==> src/rtl/rx_sample_sequencer.sv <==
// RX frame capture sequencer: qualifies a start at the sample-tick rate, captures a fixed
// window MSB-first, and holds it for the decoder under valid/ready while counting lost starts.
module rx_sample_sequencer #(
  parameter int SAMPLES    = 80,
  parameter int QUAL_TICKS = 1,
  parameter int DROP_W     = 8
) (
  input  logic               clk,
  input  logic               rst,
  input  logic               sample_tick,
  input  logic               rx_signal,
  input  logic               arm,
  input  logic               frame_ready,
  output logic [SAMPLES-1:0] frame_data,
  output logic               frame_valid,
  output logic               busy,
  output logic [7:0]         sample_count,
  output logic               overrun,
  output logic [DROP_W-1:0]  drop_count
);

  localparam logic [2:0] IDLE    = 3'd0;
  localparam logic [2:0] HUNT    = 3'd1;
  localparam logic [2:0] QUAL    = 3'd2;
  localparam logic [2:0] CAPTURE = 3'd3;
  localparam logic [2:0] HOLD    = 3'd4;

  localparam logic [7:0] FULL_COUNT = 8'(SAMPLES);
  localparam logic [7:0] QUAL_COUNT = 8'(QUAL_TICKS);

  logic [2:0]         state_reg, state_next;
  logic [SAMPLES-1:0] frame_data_reg, frame_data_next;
  logic               frame_valid_reg, frame_valid_next;
  logic [7:0]         sample_count_reg, sample_count_next;
  logic               overrun_reg, overrun_next;
  logic [DROP_W-1:0]  drop_count_reg, drop_count_next;
  logic               prev_rx_reg;
  logic               start_frame, store_en, clear_frame;
  logic [7:0]         count_inc;

  assign count_inc = (sample_count_reg == FULL_COUNT) ? sample_count_reg : sample_count_reg + 8'd1;

  always_comb begin
    state_next        = state_reg;
    frame_valid_next  = frame_valid_reg;
    sample_count_next = sample_count_reg;
    overrun_next      = overrun_reg;
    drop_count_next   = drop_count_reg;
    start_frame       = 1'b0;
    store_en          = 1'b0;
    clear_frame       = 1'b0;
    case (state_reg)
      IDLE: begin
        if (arm) state_next = HUNT;
        else     overrun_next = 1'b0;
      end
      HUNT, QUAL, CAPTURE: begin
        if (!arm) begin
          // Disarm discards any partial frame, even on the final capture tick.
          state_next        = IDLE;
          sample_count_next = 8'd0;
          clear_frame       = 1'b1;
        end else if (sample_tick) begin
          if (state_reg == HUNT) begin
            if (rx_signal) begin
              start_frame       = 1'b1;
              sample_count_next = 8'd1;
              state_next        = (QUAL_TICKS == 1) ? CAPTURE : QUAL;
            end
          end else if (state_reg == QUAL && !rx_signal) begin
            state_next        = HUNT;
            sample_count_next = 8'd0;
            clear_frame       = 1'b1;
          end else begin
            store_en          = 1'b1;
            sample_count_next = count_inc;
            if (count_inc == FULL_COUNT) begin
              state_next       = HOLD;
              frame_valid_next = 1'b1;
            end else if (state_reg == QUAL && count_inc == QUAL_COUNT) begin
              state_next = CAPTURE;
            end
          end
        end
      end
      HOLD: begin
        if (sample_tick && rx_signal && !prev_rx_reg) begin
          overrun_next = 1'b1;
          if (drop_count_reg != {DROP_W{1'b1}}) drop_count_next = drop_count_reg + 1'b1;
        end
        if (frame_ready) begin
          frame_valid_next  = 1'b0;
          sample_count_next = 8'd0;
          state_next        = arm ? HUNT : IDLE;
        end
      end
      default: state_next = IDLE;
    endcase
  end

  // Bit gi holds sample number SAMPLES-1-gi; first sample lands in the MSB.
  for (genvar gi = 0; gi < SAMPLES; gi++) begin : g_frame_bit
    localparam logic [7:0] POS = 8'(SAMPLES - 1 - gi);
    assign frame_data_next[gi] = clear_frame ? 1'b0 :
                                 start_frame ? (gi == SAMPLES - 1) :
                                 (store_en && sample_count_reg == POS) ? rx_signal :
                                 frame_data_reg[gi];
  end

  always_ff @(posedge clk or posedge rst) begin
    if (rst) begin
      state_reg        <= IDLE;
      frame_data_reg   <= '0;
      frame_valid_reg  <= 1'b0;
      sample_count_reg <= 8'd0;
      overrun_reg      <= 1'b0;
      drop_count_reg   <= '0;
      prev_rx_reg      <= 1'b1;
    end else begin
      state_reg        <= state_next;
      frame_data_reg   <= frame_data_next;
      frame_valid_reg  <= frame_valid_next;
      sample_count_reg <= sample_count_next;
      overrun_reg      <= overrun_next;
      drop_count_reg   <= drop_count_next;
      if (sample_tick) prev_rx_reg <= rx_signal;
    end
  end

  assign frame_data   = frame_data_reg;
  assign frame_valid  = frame_valid_reg;
  assign busy         = (state_reg == QUAL) || (state_reg == CAPTURE);
  assign sample_count = sample_count_reg;
  assign overrun      = overrun_reg;
  assign drop_count   = drop_count_reg;

endmodule

==> config.mk <==
export PLATFORM = asap7
export DESIGN_NAME = rx_sample_sequencer
export DESIGN_NICKNAME = d
export VERILOG_FILES = /design/src/rtl/rx_sample_sequencer.sv
export SDC_FILE = /design/constraint.sdc
export NUM_CORES = 1
export LEC_CHECK = 0
export ABC_AREA = 1
export BUFFER_PORTS_ARGS = -buffer_cell BUFx2_ASAP7_75t_R
export CAP_MARGIN = 20
export CORE_UTILIZATION = 60
export CORNER = WC
export CTS_BUF_LIST = BUFx2_ASAP7_75t_R
export CTS_CLUSTER_DIAMETER = 20
export DETAILED_ROUTE_END_ITERATION = 10
export HOLD_SLACK_MARGIN = 15.0
export PLACE_DENSITY_LB_ADDON = 0.2
export SETUP_SLACK_MARGIN = 10.0
export SLEW_MARGIN = 20
export SYNTH_ARGS = -nofsm -noshare
export SYNTH_HDL_FRONTEND = slang
export SYNTH_SLANG_ARGS = --single-unit
==> constraint.sdc <==
# times in ps, capacitances in fF
create_clock -name clk -period 1590 [get_ports clk]
set_clock_uncertainty 15 [all_clocks]
set_input_delay 318 -clock clk [delete_from_list [all_inputs] [get_ports clk]]
set_output_delay 318 -clock clk [all_outputs]
set_load 2 [all_outputs]
# After elaboration in Yosys (flattened, before gate mapping)
# Index checks and enable logic that the tools add are counted.
[totals]
latchBits = 0
reg_bits = 102
wordCells = 648
inputBits = 6
mem_bits_ro = 0
output_inout_bits = 99
ram_bits = 0
mem_count = 0
[op_classes]
reduce_logical = 177
add_sub_neg = 2
multipliers = 0
bitwise = 0
magnitude_cmp = 0
eq_ne = 99
mux = 284
shift = 0
div = 0
[ops]
columns = ["op", "n"]
rows = [
  ["1-bit two-way mux", 264],
  ["8-bit by 6-bit equality test with 1-bit output, second input constant", 32],
  ["3-bit nonzero test", 80],
  ["8-bit by 7-bit equality test with 1-bit output, second input constant", 18],
  ["8-bit by 5-bit equality test with 1-bit output, second input constant", 16],
  ["1-bit logical AND", 84],
  ["8-bit by 4-bit equality test with 1-bit output, second input constant", 8],
  ["8-bit two-way mux", 7],
  ["8-bit by 3-bit equality test with 1-bit output, second input constant", 4],
  ["3-bit two-way mux", 9],
  ["2-bit inequality test, second input constant", 9],
  ["8-bit by 1-bit adder with 8-bit output, second input constant", 2],
  ["8-bit by 1-bit equality test with 1-bit output, second input constant", 2],
  ["8-bit by 2-bit equality test with 1-bit output, second input constant", 2],
  ["8-bit one-hot mux with 2 select lines", 1],
  ["3-bit one-hot mux with 3 select lines", 1],
  ["8-bit zero test", 1],
  ["8-bit inequality test, second input constant", 1],
  ["7-bit AND reduction", 1],
  ["3-bit by 2-bit equality test with 1-bit output, second input constant", 2],
  ["6-bit inequality test, second input constant", 1],
  ["3-bit AND reduction", 2],
  ["5-bit AND reduction", 1],
  ["4-bit inequality test, second input constant", 1],
  ["10 further kinds", 13],
]

# Logic depth before layout (Yosys ltp)
# Gate-level depths: netlist of the first run.
[logic_depth]
word_depth = 11
mapped_depth = 11
depth_no_buf = 10

# Worst setup path before layout of the first run
# Ideal clock, no wire load.
[synth_path]
path_type = "input to register"
start = "input rx_signal"
end = "register frame_data_reg[79] (netlist: frame_data[79])"
arrival_ps = 599.5
path_stages = 9
slack_ps = 941.5
path_cell_list = "INVx1 -> AND3x2 -> NAND2x1 -> NAND3x2 -> BUFx6f -> BUFx3 -> NOR2x1 -> NAND2x1 -> OA21x2"
[synth_between]
elab_chain_cells = 9
elab_cells_between_ends = 22
[synth_lines]
columns = ["element", "line_no", "text"]
rows = [
  ["from (decl)", "11", "input logic rx_signal,"],
  ["1-bit zero test", "70", "end else if (state_reg == QUAL && !rx_signal) begin"],
  ["1-bit logical AND", "70", ""],
  ["1-bit two-way mux", "70", ""],
  ["1-bit two-way mux", "64", "if (state_reg == HUNT) begin"],
  ["1-bit two-way mux", "63", "end else if (sample_tick) begin"],
  ["1-bit two-way mux", "58", "if (!arm) begin"],
  ["1-bit two-way mux", "52", "case (state_reg)"],
  ["1-bit logical AND", "106", "(store_en && sample_count_reg == POS) ? rx_signal :"],
  ["3-bit nonzero test (no line)", "--", ""],
  ["to (signal assigned)", "121", "frame_data_reg <= frame_data_next;"],
  ["to (decl)", "32", "logic [SAMPLES-1:0] frame_data_reg, frame_data_next;"],
]
# Parallel ways exist; a longest one is shown, timed or not. The select of a mux whose other input is x is not followed.
# A chain may end at the register's enable or synchronous reset.

# Final worst setup path of the first run
[layout_path]
start = "input rx_signal"
end = "register frame_data_reg[35] (netlist: frame_data[35])"
# The elaborated chain is that of the path after synthesis.

==> results of run 1 <==
-- where the power goes --
part	switching [mW]	internal, mW	leakage, nW
combinational	0.0923	0.0696	797
clock	0.0190	0.00631	14.6
sequential	0.0126	0.0841	223
total	0.124	0.160	1030
-- routing by layer --
metal	GRT usage [%]	up-vias	part of all wire [%]
M4	2.81	65	12
M1	-	2654	-
M7	0	-	0
M5	2.81	0	3.0
M6	0	0	0
M2	24.9	3646	35
M3	21.7	449	50
-- how the worst max path moves through the flow --
stage                     startpoint             end  slack, ps
after floorplan                  rst     prev_rx_reg        636
after global placement     rx_signal  frame_data[42]        725
after detailed placement   rx_signal  frame_data[35]        721
after CTS                  rx_signal  frame_data[35]        839
after global routing       rx_signal  frame_data[35]        817
final                      rx_signal  frame_data[35]        826
-- cell type report --
cell class | instances | area (um2)
clock buffer | 11 | 0.802
clock inverter | 5 | 0.321
fill | 912 | 47.3
inverter | 149 | 6.78
multi-input combinational | 487 | 47.3
sequential | 102 | 38.7
tap | 92 | 2.68
tie | 102 | 4.46
timing repair buffer | 113 | 8.66
-- cells in the final DEF (no fill, tap or decap), types with 2 or more instances in the layout --
cell | Yosys | final
AND2x2 | 14 | 14
AND3x1 | 21 | 21
AO21x1 | 58 | 58
AO22x1 | 3 | 3
AO32x1 | 4 | 4
AOI21x1 | 5 | 5
BUFx2 | 19 | 119
DFFASRHQNx1 | 102 | 102
INVx1 | 138 | 137
INVx2 | 8 | 11
INVx3 | 3 | 4
INVx4 | 0 | 2
NAND2x1 | 208 | 208
NAND2x2 | 3 | 3
NOR2x1 | 27 | 27
OA21x2 | 48 | 48
OAI21x1 | 77 | 77
OR3x1 | 3 | 3
TIEHIx1 | 1 | 102
XOR2x2 | 8 | 8
-- through the flow --
| stage | std cells | area (um2) | setup WS, ps |
|---|---|---|---|
| final | 1061 | 110 | 826 |
| after global routing | 1061 | 110 | 817 |
| after CTS | 1059 | 109 | 839 |
| after detailed placement | 1043 | 108 | 721 |
| after global placement | 1041 | 108 | 725 |
| after floorplan | 879 | 101 | 636 |
-- logic make-up after synthesis --
logic type | count (synthesis)
and+or+nand+nor | 284
buffers and inverters | 188
xor gates and xnor gates | 8
AOI/OAI and AO/OA | 195
DFF | 102
other | 1
-- critical path, stage by stage --
cell and delay [ps]:
BUFx2 25, INVx1 23, AND3x2 41, NAND2x1 31, NAND3x2 25, INVx4 76
BUFx2 159, OA21x2 67, NAND2x1 16, NAND2x1 17
==> flow_summary.yaml, run 1 <==
worst_setup_path:
  crit_type: "in -> reg"
  critPathArrivalTime_ps: 823
  r2r_end: "frame_data[35]"
  critPathLaunchType: "input pin"
  worst-r2r-setup-slack_ps: 877
  reg2regPathDepth: 10
  critPathMaxFanout: 53
  end_kind: "flop"
  crit_required_ps: 1649
  rr_startpoint: "state_reg[1]"
synthesis:
  synth.avg_cell_area_um2: 0.124
  yosys_warnings: 1
  syn_area_um2: 96.4
  ys_ff_latch: 102
  synth_flop_cell: "DFFASRHQNx1"
  async_flop_share_pct: 100
  yosysMostFrequentCell: "NAND2x1"
  yosys-top-cells-area: "DFFASRHQNx1 40%, NAND2x1 19%, OAI21x1 9.3%"
  synth_top_cell_by_area: "DFFASRHQNx1"
  synthDistinctLibCells: 31
  syn_inst: 778
  synthAdderAreaFrac_pct: 0
  synth_xor_area_share_pct: 1.33
  synth_comb_area_leader: "simple AND/OR/NAND/NOR gates"
  ys_seq_area_share_pct: 40.1
  synth-compound-area-share_pct: 21.2
  netlist.area_leader.share_pct: 40.1
  synth_simple_gate_area_share_pct: 26.6
  netlist_top_cells_count: "208 x NAND2x1, 138 x INVx1, 102 x DFFASRHQNx1"
placed_design:
  hpwl_um: 1360
  gp_congestion: 0.554
  port_buffers: 104
timing:
  period_share_pct: 48.1
  finalSetupViolations: 0
  worst-slew-pin-transition_ps: 239
  slew_viol_final: 0
  slew_headroom_pct: 25.4
  finalSetupTns_ps: 0
  rsz0062_at_grt: "no"
  fin_hold_ws_ps: 64.4
  period_needed_ps: 764
  hold_viol_final: 0
  max_freq_mhz: 1310
min_path:
  min_path_type: "reg -> reg"
  holdPathStages: 1
  min-delay-start: "prev_rx_reg"
  min_to: "prev_rx_reg"
drt:
  dr_wl_m4_um: 216
  routed_wl_um: 1830
  drtPass1Iterations: 4
  drt-m2-wl_um: 641
  ant_nets: 0
  via_count: 6814
  drtIter0Drc: 130
  dr_wl_m3_um: 913
  wl_per_cell_um: 1.72
  remaining_drc_errors: 0
  via_per_inst: 6.42
finish:
  antenna_cells: 0
  postLayoutCoreUtil_pct: 69.9
  largest_register_ffs: 80
  post_route_cells_drive_above_1_share_pct: 22.6
  nNetsFinal: 970
  area_delta_synth_final_pct: 13.8
clock_tree:
  clock-sinks: 102
  htree_levels: 3
  ctsResizeCount: 0
  numCtsBuffers: 9
  cts_hold_buffers: 0
  clk_latency_ps: 107
  cts_tree: "built"
  clk_pin_slew_ps: 68
  cts_setup_buffers: 0
  cts_buffer_depth: 2
  clockRootBuffer: "BUFx2"
grt:
  grt_pass1_vias: 6256
  grt_pass1_wl_um: 2960
  grt_overflow: 0
  grt_max_degree: 56
  grt_usage_pct: 10.7
die:
  rows: 46
  die-area_um2: 215
  core-area_um2: 157
  die_w_um: 14.7
  initial_core_util_pct: 61.4
  io_pins: 105
  fp.dieH_um: 14.7
power_and_ir_drop:
  fin_total_pwr_mw: 0.285
  ir_worst_vdd_mv: 0.902
  p_leak_nw: 1030
  power_density_mw_per_mm2: 2600
flow_run:
  max-cap-violations: 0
run_status:
  status: "complete, no violations"
No activity file was read; power rests on OpenSTA's default activity.
==> run 2: changes to the inputs <==
- ABC_AREA: 1 -> 0
- CORE_UTILIZATION: 60 -> 54
- clock period: 1590 -> 640 ps (I/O delays scaled with it)
==> run 2 against run 1 <==
Effect of this change:
- first-iteration DRC count is 32% higher
- synthesized cell count is 11% lower
- die area is 4.6% higher
- setup slack worse by 780 ps
- non-clock buffer count is 7 higher
- sequential share of layout area is 1.8 points higher
- synthesized area is 5.2% lower
- via count is 6.3% higher
- combinational power grew to 2.6 times the previous value
- routed wire length is 14% higher
- flip-flop and latch count stayed put
- clock power grew to 2.6 times the previous value
- critical path type is now reg -> reg
==> flow_summary.yaml, run 2 <==
timing:
  hold_viol_final: 0
  slew_headroom_pct: 34.1
  finalSetupTns_ps: 0
  worst-slew-pin-transition_ps: 211
  slew_viol_final: 0
  period_share_pct: 92.1
  period_needed_ps: 590
  max_freq_mhz: 1700
  rsz0062_at_grt: "no"
  finalSetupViolations: 0
clock_tree:
  clk_pin_slew_ps: 79
  clock-sinks: 102
  htree_levels: 3
  numCtsBuffers: 9
  clk_latency_ps: 112
  cts_setup_buffers: 0
  clockRootBuffer: "BUFx2"
  cts_tree: "built"
  cts_buffer_depth: 2
  cts_hold_buffers: 0
  ctsResizeCount: 0
worst_setup_path:
  critPathMaxFanout: 29
  crit_required_ps: 702
  critPathLaunchType: "flop"
  critPathBufInv: 1
  critPathArrivalTime_ps: 651
  reg2regPathDepth: 6
  rr_startpoint: "state_reg[0]"
  cpPeakStageDelay_ps: 139
  cp_top_family: "compound AO/OA/AOI/OAI gates"
  cp_slowest_cell: "DFFASRHQNx1"
  r2r_end: "frame_data[11]"
  crit_type: "reg -> reg"
  critical_path.most_common_cell: "OA211x2"
  path_cells: "INVx1, OA211x2, AND2x2, NAND2x1, OA211x2, AOI21x1"
  worst-r2r-setup-slack_ps: 50
  end_kind: "flop"
finish:
  layout_common_cells: "123 x BUFx2, 110 x INVx1, 102 x DFFASRHQNx1, 102 x TIEHIx1, 89 x AO21x1"
  layoutNonFillerInstCount: 965
  nNetsFinal: 872
  post_route_cells_drive_above_1_share_pct: 30.0
  area_delta_synth_final_pct: 14.1
  final_common_cell: "BUFx2"
  antenna_cells: 0
  largest_register_ffs: 80
synthesis:
  yosys_warnings: 1
  netlist.area_leader.share_pct: 42.3
  syn_inst: 691
  ys_seq_area_share_pct: 42.3
  synthDistinctLibCells: 34
  yosysMostFrequentCell: "INVx1"
  synth_flop_cell: "DFFASRHQNx1"
  yosys-top-cells-area: "DFFASRHQNx1 42%, AOI21x1 9.2%, OA211x2 9.2%"
  synth_top_cell_by_area: "DFFASRHQNx1"
  ys_ff_latch: 102
  netlist_top_cells_count: "111 x INVx1, 102 x DFFASRHQNx1, 90 x AO21x1"
  async_flop_share_pct: 100
  synth.avg_cell_area_um2: 0.132
  syn_area_um2: 91.4
drt:
  via_count: 7240
  via_per_inst: 7.50
  drtPass1Iterations: 4
  ant_nets: 0
  routed_wl_um: 2080
  remaining_drc_errors: 0
  drtIter0Drc: 171
  wl_per_cell_um: 2.15
grt:
  grt_pass1_wl_um: 3300
  grt_pass1_vias: 6488
  grt_max_degree: 53
  grt_overflow: 0
  grt_usage_pct: 11.2
power_and_ir_drop:
  power_density_mw_per_mm2: 7350
  ir_worst_vdd_mv: 1.98
  p_seq_share_pct: 35.8
  p_int_mw: 0.455
  p_sw_mw: 0.310
  p_leak_nw: 957
  p_sw_share_pct: 40.5
  clockPowerShare_pct: 8.6
  comb_power_share_pct: 55.6
placed_design:
  hpwl_um: 1490
  gp_congestion: 0.581
  port_buffers: 104
  placedCellCount: 949
min_path:
  min_path_type: "in -> async"
die:
  initial_core_util_pct: 55.6
  fp.dieH_um: 15.0
  rows: 47
  core-area_um2: 164
  die-area_um2: 225
  die_w_um: 15.0
  io_pins: 105
run_status:
  status: "complete, no violations"
flow_run:
  max-cap-violations: 0
## run 2: cell count changes in the layout (fill, tap and decap cells not counted), moves of 21 or more
cell,previous run,this run
OA21x2,48,6
INVx1,137,110
OAI21x1,77,16
AO21x1,58,89
OA211x2,0,72
NAND2x1,208,47
NOR2x1,27,6
AOI21x1,5,72
## run 2: routing by layer
| layer | wire length (um) | up-vias | track usage (%) |
|---|---|---|---|
| M7 | 0 | - | 0 |
| M6 | 0 | 0 | 0 |
| M5 | 59 | 0 | 2.97 |
| M4 | 223 | 74 | 2.56 |
| M3 | 1080 | 554 | 23.6 |
| M2 | 713 | 4015 | 25.6 |
| M1 | - | 2597 | - |
## run 2: cell type report
class | instances | area, um2
Fill cell | 925 | 60.2
Timing Repair Buffer | 120 | 9.11
Clock buffer | 10 | 0.729
Tie cell | 102 | 4.46
Tap cell | 94 | 2.74
Inverter | 113 | 5.02
Sequential cell | 102 | 38.7
Multi-Input combinational cell | 418 | 43.1
Clock inverter | 6 | 0.467
## run 2: worst max-delay path by stage
stage | to | depth (start not counted) | start
6_report | frame_data[11] | 6 | state_reg[0]
5_1_grt | frame_data[11] | 6 | state_reg[0]
4_1_cts | frame_data[11] | 6 | state_reg[0]
3_5_place_dp | frame_data[3] | 6 | state_reg[0]
3_3_place_gp | frame_data[70] | 8 | rx_signal
2_1_floorplan | frame_data[35] | 8 | state_reg[0]
## run 2: cell families after synthesis
group | count (synthesis) | synth area share, %
and+or+nand+nor | 144 | 14.6
other | 1 | 0.0479
buffers and inverters | 170 | 10.5
xor gates and xnor gates | 7 | 1.24
AOI/OAI and AO/OA | 267 | 31.3
DFF | 102 | 42.3
## run 2: power by group through the flow
stage	combinational (mW)	clock, mW	sequential [mW]
finish	0.426	0.0663	0.274
global route	0.447	0.0719	0.278
CTS	0.428	0.0667	0.274
detailed placement	0.427	0	0.279
global placement	0.420	0	0.278
floorplan	0.341	0	0.268
## run 2: metrics by stage
step | setup slack [ps] | power [mW] | area (um2) | hold slack (ps) | utilization (%)
after detailed placement | 82.2 | 0.705 | 103 | 67.5 | 62.7
after global placement | 92.1 | 0.698 | 103 | 67.2 | 62.7
after floorplan | 156 | 0.608 | 95.8 | 64.1 | -
after CTS | 64.5 | 0.768 | 104 | 32.9 | 63.4
after global routing | 39.2 | 0.797 | 104 | 23.1 | 63.4
final | 50.4 | 0.766 | 104 | 34.1 | 63.4
==> run 3: changes to the inputs <==
- CORE_UTILIZATION: 54 -> 40
==> run 3 against run 2 <==
Effect of this change:
- total power down 0.43%
- non-clock buffer count up 5
- global-route usage down 2.4 points
- setup slack better by 14 ps
- flip-flop and latch count unchanged
==> flow_summary.yaml, run 3 (same netlist as run 2, synthesis figures left out) <==
drt:
  remaining_drc_errors: 0
  via_count: 6986
  drtPass1Iterations: 4
  wl_per_cell_um: 2.20
  ant_nets: 0
  routed_wl_um: 2160
  drtIter0Drc: 179
  via_per_inst: 7.09
clock_tree:
  clockRootBuffer: "BUFx2"
  clk_latency_ps: 109
  cts_buffer_depth: 2
  cts_hold_buffers: 0
  ctsResizeCount: 0
  clock-sinks: 102
  cts_tree: "built"
  htree_levels: 3
  numCtsBuffers: 9
  clk_pin_slew_ps: 77
  cts_setup_buffers: 0
worst_setup_path:
  critPathArrivalTime_ps: 638
  critPathBufInv: 1
  critPathLaunchType: "flop"
  worst-r2r-setup-slack_ps: 64
  end_kind: "flop"
  r2r_end: "frame_data[14]"
  path_cells: "INVx1, OA211x2, AND2x2, NAND2x1, OA211x2, AOI21x1"
  cpPeakStageDelay_ps: 135
  reg2regPathDepth: 6
  critical_path.most_common_cell: "OA211x2"
  crit_required_ps: 703
  rr_startpoint: "state_reg[0]"
  critPathMaxFanout: 29
  cp_top_family: "compound AO/OA/AOI/OAI gates"
  cp_slowest_cell: "DFFASRHQNx1"
  crit_type: "reg -> reg"
timing:
  finalSetupTns_ps: 0
  period_share_pct: 90.0
  hold_viol_final: 0
  slew_headroom_pct: 28.8
  finalSetupViolations: 0
  rsz0062_at_grt: "no"
  period_needed_ps: 576
  slew_viol_final: 0
  max_freq_mhz: 1740
  worst-slew-pin-transition_ps: 228
finish:
  nNetsFinal: 877
  post_route_cells_drive_above_1_share_pct: 30.3
  fillers: 1274
  layout_common_cells: "130 x BUFx2, 110 x INVx1, 102 x DFFASRHQNx1, 102 x TIEHIx1, 89 x AO21x1"
  area_delta_synth_final_pct: 14.7
  layoutNonFillerInstCount: 985
  antenna_cells: 0
  largest_register_ffs: 80
  final_common_cell: "BUFx2"
die:
  fp.dieH_um: 17.1
  core-area_um2: 224
  die_w_um: 17.1
  initial_core_util_pct: 40.8
  rows: 55
  io_pins: 105
  die-area_um2: 293
min_path:
  min_path_type: "in -> async"
power_and_ir_drop:
  p_leak_nw: 957
  power_density_mw_per_mm2: 7280
  ir_worst_vdd_mv: 2.53
placed_design:
  gp_congestion: 0.559
  placedCellCount: 970
  port_buffers: 104
  hpwl_um: 1530
grt:
  grt_pass1_vias: 6160
  grt_usage_pct: 8.85
  grt_max_degree: 70
  grt_overflow: 0
  grt_pass1_wl_um: 3360
flow_run:
  max-cap-violations: 0
run_status:
  status: "complete, no violations"
-- run 3: area by class of cell --
cell class	count	area, um2	area share (%)
Inverter	113	5.02	4.79
Clock inverter	5	0.350	0.334
Clock buffer	10	0.729	0.696
Timing Repair Buffer	125	9.30	8.88
Multi-Input combinational cell	418	43.1	41.1
Tap cell	110	3.21	3.06
Sequential cell	102	38.7	36.9
Tie cell	102	4.46	4.26
-- run 3: through the flow --
stage          hold slack, ps  setup WS (ps)  total power [mW]  utilization, %  cell area (um2)
4_1_cts                  32.6           72.5             0.767            46.8              105
3_5_place_dp             68.1           83.8             0.706            46.4              104
3_3_place_gp             67.4           91.7             0.704            46.4              104
6_report                 27.0           64.2             0.763            46.8              105
2_1_floorplan            64.1            156             0.608               -             95.8
5_1_grt                  18.6           43.6             0.797            46.8              105
-- run 3: worst max-delay path by stage --
stage,startpoint,endpoint,slack (ps),depth (start not counted)
2_1_floorplan,state_reg[0],frame_data[35],156,8
3_3_place_gp,state_reg[0],frame_data[1],92,6
3_5_place_dp,state_reg[0],frame_data[36],84,6
4_1_cts,state_reg[0],frame_data[11],72,6
5_1_grt,state_reg[0],frame_data[14],44,6
6_report,state_reg[0],frame_data[14],64,6
-- run 3: metal layers --
| metal | up-vias | wire length, um | track usage, % |
|---|---|---|---|
| M3 | 417 | 1070 | 17.4 |
| M5 | 0 | 56 | 2.21 |
| M2 | 3887 | 881 | 22.1 |
| M1 | 2607 | - | - |
| M4 | 75 | 156 | 1.76 |
| M7 | - | 0 | 0 |
| M6 | 0 | 0 | 0 |
-- run 3: power by group --
group          switching (mW)  internal, mW
Clock                  0.0490        0.0149
Sequential             0.0409         0.235
Combinational           0.217         0.205
